<file path="src/rtl/multiword_sub_sequencer.sv">
// Wide subtractor built from one WORD_W-bit slice per cycle, LSW first, with the borrow
// chained between words. There is a valid/ready handshake on both the request and result sides.
module multiword_sub_sequencer #(
    parameter int unsigned WORD_W    = 4,
    parameter int unsigned NUM_WORDS = 4
) (
    input  logic                        clk,
    input  logic                        rst,
    input  logic                        start_valid,
    output logic                        start_ready,
    input  logic [WORD_W*NUM_WORDS-1:0] in1,
    input  logic [WORD_W*NUM_WORDS-1:0] in2,
    input  logic                        cin,
    output logic                        out_valid,
    input  logic                        out_ready,
    output logic [WORD_W*NUM_WORDS-1:0] diff,
    output logic                        borrow_out,
    output logic                        busy
);

    localparam int unsigned N    = WORD_W * NUM_WORDS;
    localparam int unsigned CntW = (NUM_WORDS > 1) ? $clog2(NUM_WORDS) : 1;
    localparam logic [CntW-1:0] LastCnt = CntW'(NUM_WORDS - 1);

    typedef enum logic [1:0] {StIdle, StRun, StDone} state_e;

    state_e          state_q, state_d;
    logic [CntW-1:0] cnt_q, cnt_d;
    logic            borrow_q, borrow_d;
    logic [N-1:0]    a_q, a_d, b_q, b_d, diff_q, diff_d;
    logic            bout_q, bout_d;
    logic [WORD_W-1:0] a_word, b_word;
    logic [WORD_W:0]   slice;

    // Select the current word with a constant-indexed loop, so no variable part-selects are needed.
    always_comb begin
        a_word = '0;
        b_word = '0;
        for (int k = 0; k < NUM_WORDS; k++) begin
            if (cnt_q == CntW'(k)) begin
                a_word = a_q[k*WORD_W +: WORD_W];
                b_word = b_q[k*WORD_W +: WORD_W];
            end
        end
        slice = {1'b0, a_word} - {1'b0, b_word} - {{WORD_W{1'b0}}, borrow_q};
    end

    always_comb begin
        state_d  = state_q;
        cnt_d    = cnt_q;
        borrow_d = borrow_q;
        a_d      = a_q;
        b_d      = b_q;
        diff_d   = diff_q;
        bout_d   = bout_q;

        unique case (state_q)
            StIdle: begin
                if (start_valid) begin
                    a_d      = in1;
                    b_d      = in2;
                    borrow_d = cin;
                    cnt_d    = '0;
                    state_d  = StRun;
                end
            end
            StRun: begin
                for (int k = 0; k < NUM_WORDS; k++) begin
                    if (cnt_q == CntW'(k)) diff_d[k*WORD_W +: WORD_W] = slice[WORD_W-1:0];
                end
                borrow_d = slice[WORD_W];
                cnt_d    = cnt_q + CntW'(1);
                if (cnt_q == LastCnt) begin
                    bout_d  = slice[WORD_W];
                    cnt_d   = '0;
                    state_d = StDone;
                end
            end
            StDone: begin
                if (out_ready) state_d = StIdle;
            end
            default: state_d = StIdle;
        endcase
    end

    always_comb begin
        start_ready = (state_q == StIdle);
        busy        = (state_q != StIdle);
        out_valid   = (state_q == StDone);
        diff        = diff_q;
        borrow_out  = bout_q;
    end

    always_ff @(posedge clk) begin
        if (rst) begin
            state_q  <= StIdle;
            cnt_q    <= '0;
            borrow_q <= 1'b0;
            a_q      <= '0;
            b_q      <= '0;
            diff_q   <= '0;
            bout_q   <= 1'b0;
        end else begin
            state_q  <= state_d;
            cnt_q    <= cnt_d;
            borrow_q <= borrow_d;
            a_q      <= a_d;
            b_q      <= b_d;
            diff_q   <= diff_d;
            bout_q   <= bout_d;
        end
    end

endmodule

</file>
<file path="config.mk">
export PLATFORM = asap7
export DESIGN_NAME = multiword_sub_sequencer
export DESIGN_NICKNAME = d
export VERILOG_FILES = /design/src/rtl/multiword_sub_sequencer.sv
export SDC_FILE = /design/constraint.sdc
export NUM_CORES = 1
export LEC_CHECK = 0
export ABC_AREA = 1
export BUFFER_PORTS_ARGS = -buffer_cell BUFx3_ASAP7_75t_R
export CAP_MARGIN = 20
export CORE_AREA = 2.5 2.5 12.7 12.9
export CORNER = TC
export DETAILED_ROUTE_END_ITERATION = 8
export DIE_AREA = 0 0 15.2 15.4
export PLACE_DENSITY = 0.59
export SLEW_MARGIN = 20
export SYNTH_ARGS = -nofsm -noshare
export SYNTH_HDL_FRONTEND = slang
export SYNTH_SLANG_ARGS = --single-unit
</file>
<file path="constraint.sdc">
# times in ps, capacitances in fF
create_clock -name clk -period 700 [get_ports clk]
set_clock_uncertainty 5 [all_clocks]
set_input_delay 105 -clock clk [delete_from_list [all_inputs] [get_ports clk]]
set_output_delay 105 -clock clk [all_outputs]
set_load 5 [all_outputs]
</file>
[After elaboration in Yosys (flattened, before gate mapping)]
Index checks and enable logic that the tools add are counted.
Storage, ports and cells
  latch bits: 0
  word-level logic and storage cells: 49
  bits in writable memories: 0
  ROM bits: 0
  input bits: 37
  output and inout bits: 20
  flip-flop bits (word level): 54
  memories kept: 0
Cells by class
  muxes and demuxes: 17
  eq/ne operators: 8
  $mul: 0
  add/sub/neg operators: 3
  div/mod/pow operators: 0
  $lt $le $gt $ge: 0
  bitwise gates (word level): 0
  shift-type cells: 0
  reductions and logical operators: 11
Operators with widths (count)
  4-bit 2-to-1 mux: 8
  2-bit AND reduction: 6
  2-bit 2-to-1 mux: 5
  2-bit equality test, second input constant: 3
  2-bit one-hot mux with 3 select lines: 1
  4-bit by 4-bit subtractor with 5-bit output: 1
  5-bit by 1-bit subtractor with 5-bit output: 1
  2-bit by 1-bit equality test with 1-bit output, second input constant: 2
  2-bit logical NOT: 2
  2-bit inequality test, second input constant: 2
  2-bit one-hot mux with 2 select lines: 1
  2-bit nonzero test: 2
  3-bit AND reduction: 1
  2-bit by 1-bit adder with 2-bit output, second input constant: 1
  2-bit by 1-bit inequality test with 1-bit output, second input constant: 1
  1-bit one-hot mux with 2 select lines: 1
  1-bit 2-to-1 mux: 1

[Longest topological paths before layout]
Gate-level depths: netlist of run 1.
  depth in word-level cells: 8
  gate-level depth with buffers: 13
  mapped depth without buffers: 12

[Least setup slack after synthesis of run 1]
No wires, ideal clock.
  kind: reg-to-reg
  from: reg cnt_q[1]
  to: reg diff_q[11] (netlist: diff[11])
  library setup time: 21.0 ps
  stages on the path, launching flop included: 13
  slack: 345.8 ps
  arrival time: 328.1 ps
  data required time: 674.0 ps
  path buffers: 1
  period minus slack after synthesis: 354.2 ps
  path through: DFFHQNx1 > BUFx12f > INVx2 > NOR2x1 > AOI22x1 > OA21x2 > OA21x2 > FAx1 > FAx1 > INVx1 > AOI21x1 > XNOR2x1 > AOI21x1
On the way
  word-level cells in the longest chain between the ends: 7
  elaborated cells between the ends (all ways): 15
  those cells by class: add/sub (2); eq/ne (3); mux (8); reduce/logical (2)
Ends and longest elaborated chain
  from (decl): RTL line 28  | logic [CntW-1:0] cnt_q, cnt_d;
  from (signal assigned): RTL line 105  | cnt_q <= cnt_d;
  2-bit logical NOT: RTL line 40  | if (cnt_q == CntW'(k)) begin
  4-bit 2-to-1 mux (4 in series): RTL line 40
  4-bit by 4-bit subtractor with 5-bit output: RTL line 45  | slice = {1'b0, a_word} - {1'b0, b_word} - {{WORD_W{1'b0}}, borrow_q};
  5-bit by 1-bit subtractor with 5-bit output: RTL line 45
  to (signal assigned): RTL line 109  | diff_q <= diff_d;
  to (decl): RTL line 30  | logic [N-1:0] a_q, a_d, b_q, b_d, diff_q, diff_d;
Several ways; a longest one is shown, not always the timed one.
A chain may end at the register's enable or synchronous reset.

[Worst setup path in the final report of run 1]
  from: reg cnt_q[1]
  to: reg diff_q[7] (netlist: diff[7])
The elaborated chain is that of the path after synthesis.

==> results.txt, run 1 <==
The flow ran to the end, and the final reports show no timing, DRC or antenna violations. The number of buffers created by CTS came out at 5. The largest total area in the synthesized netlist belongs to DFFHQNx1_ASAP7_75t_R.

For this block, the routed nets add up to 799 um of wire. The CTS root buffer is BUFx2_ASAP7_75t_R. At the end of the flow the core is filled with cells to 46.3%. Sorting the synthesized cells by area gives the leading types as DFFHQNx1_ASAP7_75t_R, INVx1_ASAP7_75t_R, NOR2x1_ASAP7_75t_R, AO21x1_ASAP7_75t_R, AOI21x1_ASAP7_75t_R. Global routing finished with a remaining overflow of 0.

The pin count of the biggest net entering global routing came out at between 60 and 70. The final instance area is 46.9 um^2. The shortest clock period the worst path allows after layout is ~450 ps.

The number of max-capacitance violations reported came out at 0. The mean instance size in the synthesized netlist is ~0.12 um^2. Walking the worst path, the cells encountered are NOR2x2 > INVx1 > OA21x2 > AOI22x1 > FAx1 > FAx1 > INVx1 > AOI21x1 > XNOR2x1 > AOI21x1. The sequential share of the synthesized area is 39.2%. The detailed-routing iteration count for the pre-antenna-repair pass is 3.

The region available for standard cell placement spans just over 100 um^2. The relative slew slack is a little under 30%. The global placement routability congestion came out at approximately 0.53. The DRC violation total after the first TritonRoute iteration is between 50 and 60. The total number of vias came out at 2637. The layout cell share with drive strength beyond 1 came out at 35.3%. The starting density of the core is between 30% and 40%. The overall routing resource usage came out at 4.20%. Power spread over the standard cell area amounts to between 4000 and 5000 mW/mm^2.

The M2 global-route usage came out at 9.12%. The number of global-route vias before repair is between 2000 and 3000. Summed over all cells, the static leakage comes to approximately 0.043 uW.

Leaving out fill and tap cells, the most frequent cell in the layout is INVx1_ASAP7_75t_R. Global routing consumed, on the M4 layer, under 10% of the routing resources. Synthesis handed over a netlist of ~330 instances.

The number of remaining DRC errors is 0. The placed instances occupy a cell area of ~46 um^2. The path type of the worst setup path is register to register.

The total half-perimeter wirelength after legalization and detailed placement came out at 653 um. The register bit total from synthesis came out at 54. The global routing stage identified its most utilized layer as M2. The count of endpoints failing hold in the final timing report was 0.

Of all nets on the critical path, the largest fanout is 11. The number of hold buffers added after CTS was 0. The data arrival at the endpoint of the critical path is a little under 500 ps. The floorplan row count came out at 37.

The top cell type's share of synthesized area came out at 39.2%. The signed area change from the synthesized netlist to the final layout is 16.7%. The top cell types in the final layout, fill and taps aside, are INVx1_ASAP7_75t_R, BUFx3_ASAP7_75t_R, DFFHQNx1_ASAP7_75t_R. The final total negative setup slack came out at 0 ps. In this run, placement finished with an instance count of around 450. The count of nets left with antenna violations after detail routing is 0. The post-route non-filler standard cell count is between 400 and 500. The part of the cycle the worst path needs came out at between 60% and 70%. The count of H-tree levels built during CTS is 2. In this run the vertical extent of the chip is between 15 and 20 um. Across all hold checks on the routed design, the worst slack comes to ~46 ps. The clock tree from TritonCTS is built. The number of vias per cell came out at ~5.7. The first-pass GRT wire length came out at ~1300 um. STA classifies the critical path startpoint as a register. The cell family contributing the most delay on the critical path is flip-flops. The count of final setup violators came out at 0. The number of nets in the synthesized netlist came out at 372. For the pin with the worst max-slew slack, the measured transition is ~230 ps. The antenna diode count came out at 0. The total count of max-transition violations in the final report came to 0. The count of input and output buffers is 56. In this run the worst hold path is classified as register to register. The worst setup path is captured at a register. The clock latency on the worst-skew pair is 60 ps.

Global routing used under 10% of the available M3 tracks. The count of pins on the block boundary is 57. The total number of nets in the final design is ~420. The die footprint is 234 um^2. The die width is ~15 um.

The longest individual stage delay on the worst path came out at about 110 ps. The routed wire length per instance is roughly 1.7 um. The number of buffers inserted to repair setup after CTS came out at 0. The summed instance area of the synthesized netlist is around 40 um^2. Gates resized during post-CTS repair numbered 0. The maximum clock frequency is between 2000 and 2500 MHz. No sink is reached through more buffers than the 2 on the longest clock path. The count of yosys warnings during synthesis is 1. The critical path buffer and inverter count came out at 2. Setup repair after global routing left no endpoint under its margin. The clock edge transition at the registers on the reported setup and hold paths came out at about 48 ps. The worst vdd rail ir drop is 1270 uV. The number of library cell types mapped by synthesis came out at 30.

On the critical path, the stage with the largest delay is an instance of DFFHQNx1_ASAP7_75t_R. At the worst endpoint, the required time is between 700 and 800 ps. For this design, the sink count on the clock tree is between 50 and 60.
-- metrics by stage --
stage               total power, uW  setup slack, ps
finish                          195              255
global route                    202              235
global placement                156              273
CTS                             197              257
detailed placement              156              266
floorplan                       146              346
-- path summary, 6_finish.rpt --
path / end / start / slack, ps / cells after the start
worst max-delay path: diff[7] / cnt_q[1] / 255 / 10
worst min-delay path: diff[0] / diff[0] / 46 / 1
worst max register to register: diff[7] / cnt_q[1] / 255 / 10
worst min register to register: diff[0] / diff[0] / 46 / 1
-- cells in the mapped netlist --
cell                  count
AND2x2_ASAP7_75t_R       25
AND2x4_ASAP7_75t_R        2
AND3x1_ASAP7_75t_R        3
AO21x1_ASAP7_75t_R       31
AO32x1_ASAP7_75t_R        1
AOI21x1_ASAP7_75t_R      23
AOI221x1_ASAP7_75t_R      1
AOI22x1_ASAP7_75t_R       3
BUFx12f_ASAP7_75t_R       1
BUFx2_ASAP7_75t_R        12
BUFx6f_ASAP7_75t_R        2
DFFHQNx1_ASAP7_75t_R     54
FAx1_ASAP7_75t_R          2
INVx1_ASAP7_75t_R        66
INVx2_ASAP7_75t_R         2
INVx3_ASAP7_75t_R         1
NAND2x1_ASAP7_75t_R      21
NAND2x2_ASAP7_75t_R       1
NAND3x1_ASAP7_75t_R       1
NOR2x1_ASAP7_75t_R       32
NOR2x2_ASAP7_75t_R        1
OA211x2_ASAP7_75t_R      16
OA21x2_ASAP7_75t_R       18
OA22x2_ASAP7_75t_R        1
OAI21x1_ASAP7_75t_R       7
OAI22x1_ASAP7_75t_R       2
OR2x2_ASAP7_75t_R         1
XNOR2x1_ASAP7_75t_R       1
XOR2x1_ASAP7_75t_R        1
XOR2x2_ASAP7_75t_R        1
-- metal layers --
layer | up-vias | wire, um
M1 | 1143 | -
M2 | 1354 | 320
M3 | 106 | 345
M4 | 34 | 89
M5 | 0 | 44
M6 | 0 | 0
M7 | - | 0
-- registers in the layout, indices dropped and copies added (netlist names) --
| signal | count |
|---|---|
| a_q | 16 |
| b_q | 16 |
| borrow_out | 1 |
| borrow_q | 1 |
| cnt_q | 2 |
| diff | 16 |
| state_q | 2 |
-- area by class of cell --
class / instances / area (um^2)
fillers: 573 / 54.5
well taps: 74 / 2.16
repair buffers: 59 / 5.28
multi-input cells: 195 / 19.9
flip-flops and latches: 54 / 15.7
inverters: 69 / 3.08
clock buffers: 8 / 0.714
-- cells by family after synthesis --
kind of cell / synth area share (%)
buffers and inverters: 11.2
AO/OA/AOI/OAI: 27.6
flip-flops: 39.2
XOR/XNOR: 1.27
AND/OR/NAND/NOR: 19.7
adder cells (fa/ha/maj): 1.02
-- power by group --
group          switching (uW)  total [uW]  internal, uW
Sequential               4.20         102          97.7
Combinational            27.5        50.2          22.7
Clock                    28.2        43.3          15.1
No activity file was read; power rests on OpenSTA's default activity.
==> inputs of run 2 (changes only) <==
==> constraint.sdc (replaced) <==
# times in ps, capacitances in fF
create_clock -name clk -period 420 [get_ports clk]
set_clock_uncertainty 5 [all_clocks]
set_input_delay 63 -clock clk [delete_from_list [all_inputs] [get_ports clk]]
set_output_delay 63 -clock clk [all_outputs]
set_load 5 [all_outputs]
==> run 2 against run 1 <==
- setup slack worse by 220 ps
- global-route usage about the same
- register-to-register slack worse by 220 ps
- critical path depth unchanged
- power up 66%
- critical endpoint is now diff[11]
==> results.txt, run 2 (synthesized netlist as in run 1, its figures left out) <==
The count of input and output buffers came out at 56. The detailed-routing iteration count for the pre-antenna-repair pass is 4. The number of max-capacitance violations reported came out at 0. In this run, CTS created clock tree buffers numbering 5. The die width is ~15 um. The smallest hold slack came out at approximately 13 ps. The die footprint is around 230 um^2. The switching share of total power came out at 32.5%. The routed wire length per instance is 1.78 um. The count of pins on the block boundary came out at 57.

The overall routing resource usage came out at under 10%. The part of the cycle the worst path needs is between 90% and 100%. Summed over all failing endpoints, the final setup total negative slack is 0 ps. The largest buffer count on any clock path is 2. STA puts the critical path data arrival time at approximately 430 ps. The placed instance area is 46.5 um^2. The total number of nets in the final design is 427. After detailed routing, the number of vias per cell comes to about 5.8.

The DRC violation total after the first TritonRoute iteration came out at 66. The first-pass GRT wire length is about 1300 um. IR analysis of the VDD net gives a maximum drop of about 1800 uV. The number of sinks driven by the clock tree is 54. The total overflow left after global routing is 0. The detail route stage leaves a number of antenna-violating nets equal to 0. The reported net switching power is 105 uW. In this run the worst hold path is classified as input pin to register. The share of power burned in the clock network is a little over a fifth. The number of buffers inserted for hold repair after clock tree synthesis came out at 0. The shortest clock period the worst path allows after layout came out at slightly below 400 ps. Summing all non-filler instances in the final layout gives an area of 47.1 um^2. The total number of vias is about 2700. The worst setup path is captured at a register. The worst setup path is of the register to register kind. TritonCTS built the clock tree. The static leakage power is 0.0430 uW. The antenna diode count came out at 0.

The starting density of the core is just under 40%. The library cells used most frequently in the layout, excluding fill and tap cells, are INVx1_ASAP7_75t_R, BUFx3_ASAP7_75t_R, DFFHQNx1_ASAP7_75t_R. The slew at the pin closest to its max-slew limit is roughly 150 ps. Of the total power, registers draw 52.2%. The count of H-tree levels built during CTS came out at 2. The CTS root buffer is BUFx2_ASAP7_75t_R. The total count of max-transition violations in the final report was 0. The internal power of the cells came out at between 200 and 250 uW. The total half-perimeter wirelength after legalization and detailed placement came out at approximately 670 um. The floorplan row count came out at 37.

For this run, the top clock speed supported by timing is 2600 MHz. Per report_power, the combinational group accounts for between 20% and 30% of the total. The area taken by multi-input logic gates is between 15 and 20 um^2. The pin count of the biggest net entering global routing came out at between 60 and 70. The number of buffers inserted to repair setup after CTS came out at 0. Power spread over the standard cell area amounts to 6880 mW/mm^2.

After detailed routing, the number of remaining DRC violations is 0. The register area is roughly 16 um^2. The global placement routability congestion is ~0.55. The flow ran to the end, and the final reports show no timing, DRC or antenna violations.

The layout cell share with drive strength beyond 1 came out at between 30% and 40%. The clock latency on the worst-skew pair came out at between 60 and 70 ps. The startpoint class of the critical path is a register. The count of final setup violators came out at 0. The count of endpoints failing hold in the final timing report is 0. The number of global-route vias before repair is ~2500. The clock edge transition at the registers on the reported setup and hold paths came out at about 54 ps. In this run the worst path has a maximum fanout of 7.

Setup repair after global routing left no endpoint under its margin. Measured against its own limit, the worst slew margin works out to about 54%. The final layout contains routed wiring with a total length of 822 um. The worst endpoint required time came out at 461 ps. The library cell used most frequently in the layout, excluding fill and tap cells, is INVx1_ASAP7_75t_R.

In this run the vertical extent of the chip is around 15 um. The signed area change from the synthesized netlist to the final layout came out at 17.2%. The quantity of gates resized following cts came out at 0. Counting the fill cells in the layout gives 559.

In this run the standard cell core region covers 101 um^2.
[run 2: cell types whose count changed in the layout (fill, tap and decap cells not counted)]
cell | before | now
BUFx4f_ASAP7_75t_R | 3 | 0
INVx3_ASAP7_75t_R | 1 | 3
BUFx6f_ASAP7_75t_R | 2 | 1
INVx5_ASAP7_75t_R | 0 | 1
BUFx3_ASAP7_75t_R | 57 | 62
[run 2: through the flow]
step                setup WS, ps  power, uW  utilization (%)  instances
floorplan                   65.8        244                -        333
global placement            53.3        264             45.8        455
detailed placement          46.7        264             45.8        455
CTS                         37.0        326             46.4        463
global route                21.9        334             46.4        463
finish                      35.0        324             46.4        463
[run 2: final timing paths]
check,startpoint,end,slack (ps),cells after the start
max,cnt_q[0],diff[11],35,10
min,rst,borrow_q,13,2
max reg2reg,cnt_q[0],diff[11],35,10
min reg2reg,diff[12],diff[12],46,1
[run 2: worst max-delay path, cell delays in order, from the launching register on]
cell                  delay (ps)
DFFHQNx1_ASAP7_75t_R          90
NOR2x2_ASAP7_75t_R            36
INVx1_ASAP7_75t_R             35
OA21x2_ASAP7_75t_R            30
AOI22x1_ASAP7_75t_R           14
FAx1_ASAP7_75t_R              35
FAx1_ASAP7_75t_R              24
INVx1_ASAP7_75t_R             26
AOI21x1_ASAP7_75t_R           19
XNOR2x1_ASAP7_75t_R           35
AOI21x1_ASAP7_75t_R           17
[run 2: power groups by stage]
stage / Combinational, uW / Sequential, uW / Clock [uW]
detailed placement: 88.1 / 176 / 0
floorplan: 68.8 / 175 / 0
CTS: 88.2 / 169 / 68.4
finish: 87.5 / 169 / 67.6
global route: 92.0 / 170 / 72.6
global placement: 87.6 / 176 / 0
[run 2: area by class of cell]
class / instances / share of cell area, %
multi-input cells: 195 / 42.3
well taps: 74 / 4.58
inverters: 69 / 6.53
repair buffers: 63 / 11.8
clock buffers: 5 / 0.774
clock inverters: 3 / 0.526
flip-flops and latches: 54 / 33.4
[run 2: routing by layer]
metal / wire length [um] / track usage [%]
M7: 0 / 0
M6: 0 / 0
M5: 38 / 1.63
M4: 87 / 2.51
M3: 355 / 7.53
M2: 341 / 9.12
==> inputs of run 3 (changes only) <==
--- a/config.mk
+++ b/config.mk
@@ -8,11 +8,11 @@
 export ABC_AREA = 1
 export BUFFER_PORTS_ARGS = -buffer_cell BUFx3_ASAP7_75t_R
 export CAP_MARGIN = 20
-export CORE_AREA = 2.5 2.5 12.7 12.9
+export CORE_AREA = 2.5 2.5 11.6 11.8
 export CORNER = TC
 export DETAILED_ROUTE_END_ITERATION = 8
-export DIE_AREA = 0 0 15.2 15.4
-export PLACE_DENSITY = 0.59
+export DIE_AREA = 0 0 14.1 14.3
+export PLACE_DENSITY = 0.71
 export SLEW_MARGIN = 20
 export SYNTH_ARGS = -nofsm -noshare
 export SYNTH_HDL_FRONTEND = slang
==> run 3 against run 2 <==
- final cell count fell by 1.1%
- critical path depth rose by 1
- wire length down 6.1%
- maximum frequency rose by 0.48%
- register-to-register slack gained 2 ps
- sequential power about the same
- sequential share of layout area unchanged
- combinational power is 0.5% higher
- largest cell class unchanged
- largest power group unchanged
==> results.txt, run 3 (synthesized netlist as in run 1, its figures left out) <==
Of the available clock period, the critical path in the final layout requires ~91%. The wire length after detailed routing came out at 772 um. The run finished with clean final reports. The number of vias per cell is between 5 and 6.

The largest buffer count on any clock path is 2. The signal on the critical path passes through INVx2 > NOR2x1 > AOI22x1 > OA21x2 > OA21x2 > FAx1 > FAx1 > INVx1 > AOI21x1 > XNOR2x1 > AOI21x1. The kind of end point of the critical path is a register.

The floorplan row count came out at 33. The routed wire length per instance came out at between 1.5 and 2 um. STA puts the critical path data required time at about 460 ps. The antenna diode count is 0. The clock edge transition at the registers on the reported setup and hold paths came out at around 46 ps.

The pin count of the biggest net entering global routing is 35. At the pin with the least slew margin, the transition time is 207 ps. The count of pins on the block boundary is 57. The count of H-tree levels built during CTS is 2.

The slack of the worst reg-to-reg path is ~37 ps. Summed over all layers, the global routing overflow is 0. The count of endpoints failing hold in the final timing report is 0.

The smallest hold slack is 16.6 ps. The vertical extent of the die came out at 14.3 um. In this run the critical register-to-register path is captured at diff[3]. The shortest clock period the worst path allows after layout is approximately 380 ps.

The core outline area came out at between 80 and 90 um^2. The overall routing resource usage is approximately 4.6%. The worst vdd rail ir drop came out at ~2200 uV. The data arrival at the endpoint of the critical path is roughly 420 ps. The number of max-capacitance violations reported is 0. For this run, the slowest stage of the critical path takes a little over 80 ps. The count of nets left with antenna violations after detail routing came out at 0.

The die width is between 10 and 15 um. The total count of max-transition violations in the final report came to 0. Summing all placed instances gives a cell area of between 40 and 50 um^2.

The die covers between 200 and 250 um^2. The final instance area came out at 47.1 um^2. The layout cell share with drive strength beyond 1 is between 30 and 40%. The most common cell after layout, fill and taps aside is INVx1_ASAP7_75t_R. Following the worst setup path forward leads to its endpoint at diff[3]. The final total negative setup slack is 0 ps. The global placement routability congestion is 0.547.

For this block, the initial DRC count from the detailed router was 65. The worst setup path is launched from a register. The number of cells on the worst reg-to-reg path is 11. The total design power came out at approximately 320 uW. The starting density of the core is 50.0%. In this run the worst hold path is classified as input pin to register.

Post-CTS timing repair inserted 0 buffers for setup. The final core utilization came out at between 50% and 60%. The clock latency on the worst-skew pair is ~58 ps. The top cell types in the final layout, fill and taps aside, are INVx1_ASAP7_75t_R, BUFx3_ASAP7_75t_R, DFFHQNx1_ASAP7_75t_R. The cell sitting at the root of the clock tree is a BUFx2_ASAP7_75t_R.

On the critical path, the stage with the largest delay is an instance of DFFHQNx1_ASAP7_75t_R. The number of buffers created by CTS came out at 5. From synthesis to final layout, the design area changed by 17.2%. The timing startpoint of the critical path is cnt_q[1]. The highest fanout seen on the critical path came out at 6.

The count of input and output buffers is 56. For this design the static power due to leakage is approximately 0.043 uW. The first-pass GRT wire length is around 1200 um.

The power density over the cells came out at ~6800 mW/mm^2. The number of remaining DRC errors came out at 0. Setup repair after global routing left no endpoint under its margin. The first detailed-routing pass ran for 4 iterations. The total number of vias is 2658. The total number of nets in the final design is 430. The worst setup path is of the register to register kind. The count of final setup violators came out at 0.

Hold repair after CTS inserted 0 buffers. The maximum clock frequency is roughly 2600 MHz. The relative slew slack is 35.2%. In this run the critical register-to-register path is launched from cnt_q[1]. The quantity of gates resized following cts came out at 0. For this design, the sink count on the clock tree is 54. The number of global-route vias before repair is 2584. The total half-perimeter wirelength after legalization and detailed placement is about 650 um. TritonCTS built the clock tree.
run 3: changes by cell type in the layout (fill, tap and decap cells not counted):
cell               previous run  this run
INVx3_ASAP7_75t_R             3         2
INVx5_ASAP7_75t_R             1         0
BUFx2_ASAP7_75t_R             5         7
BUFx3_ASAP7_75t_R            62        65
run 3: layer usage:
metal  routed length [um]  vias up  GRT usage (%)  part of all wire [%]
M7                      0        -              0                     0
M6                      0        0              0                     0
M5                     39        0           1.88                   5.1
M4                     79       29           2.67                    10
M3                    340      110           8.40                    44
M2                    312     1363           9.88                    40
M1                      -     1156              -                     -
run 3: worst max-delay path: cells and delay by family (launching register included):
kind,cells,cell delay [ps]
xor+xnor,1,24
compound gates,5,111
flops,1,83
fa+ha+maj,2,54
buf+inv,2,55
simple gates,1,36
run 3: how the worst min path moves through the flow:
stage	from	to	cells after the start
after floorplan	diff[4]	diff[4]	1
after global placement	diff[8]	diff[8]	1
after detailed placement	diff[0]	diff[0]	1
after CTS	rst	borrow_q	2
after global routing	rst	borrow_q	2
final	rst	borrow_q	2
run 3: layout make-up:
class                           instances  area, um^2
Tap cell                               66        1.92
Clock buffer                            7       0.510
Timing Repair Buffer                   66        5.83
Multi-Input combinational cell        195        19.9
Clock inverter                          1      0.0729
Inverter                               69        3.08
Fill cell                             479        33.2
Sequential cell                        54        15.7
run 3: per-stage QoR:
stage | cells | setup WS (ps)
finish | 458 | 36.9
global route | 458 | 23.1
CTS | 458 | 37.8
detailed placement | 450 | 44.5
global placement | 450 | 49.6
floorplan | 333 | 65.8
run 3: report_power, final:
group	switching (uW)	total, uW	internal [uW]
Clock	45.7	63.6	17.9
Combinational	47.1	87.9	40.7
Sequential	6.41	169	163
Total	99.2	321	221
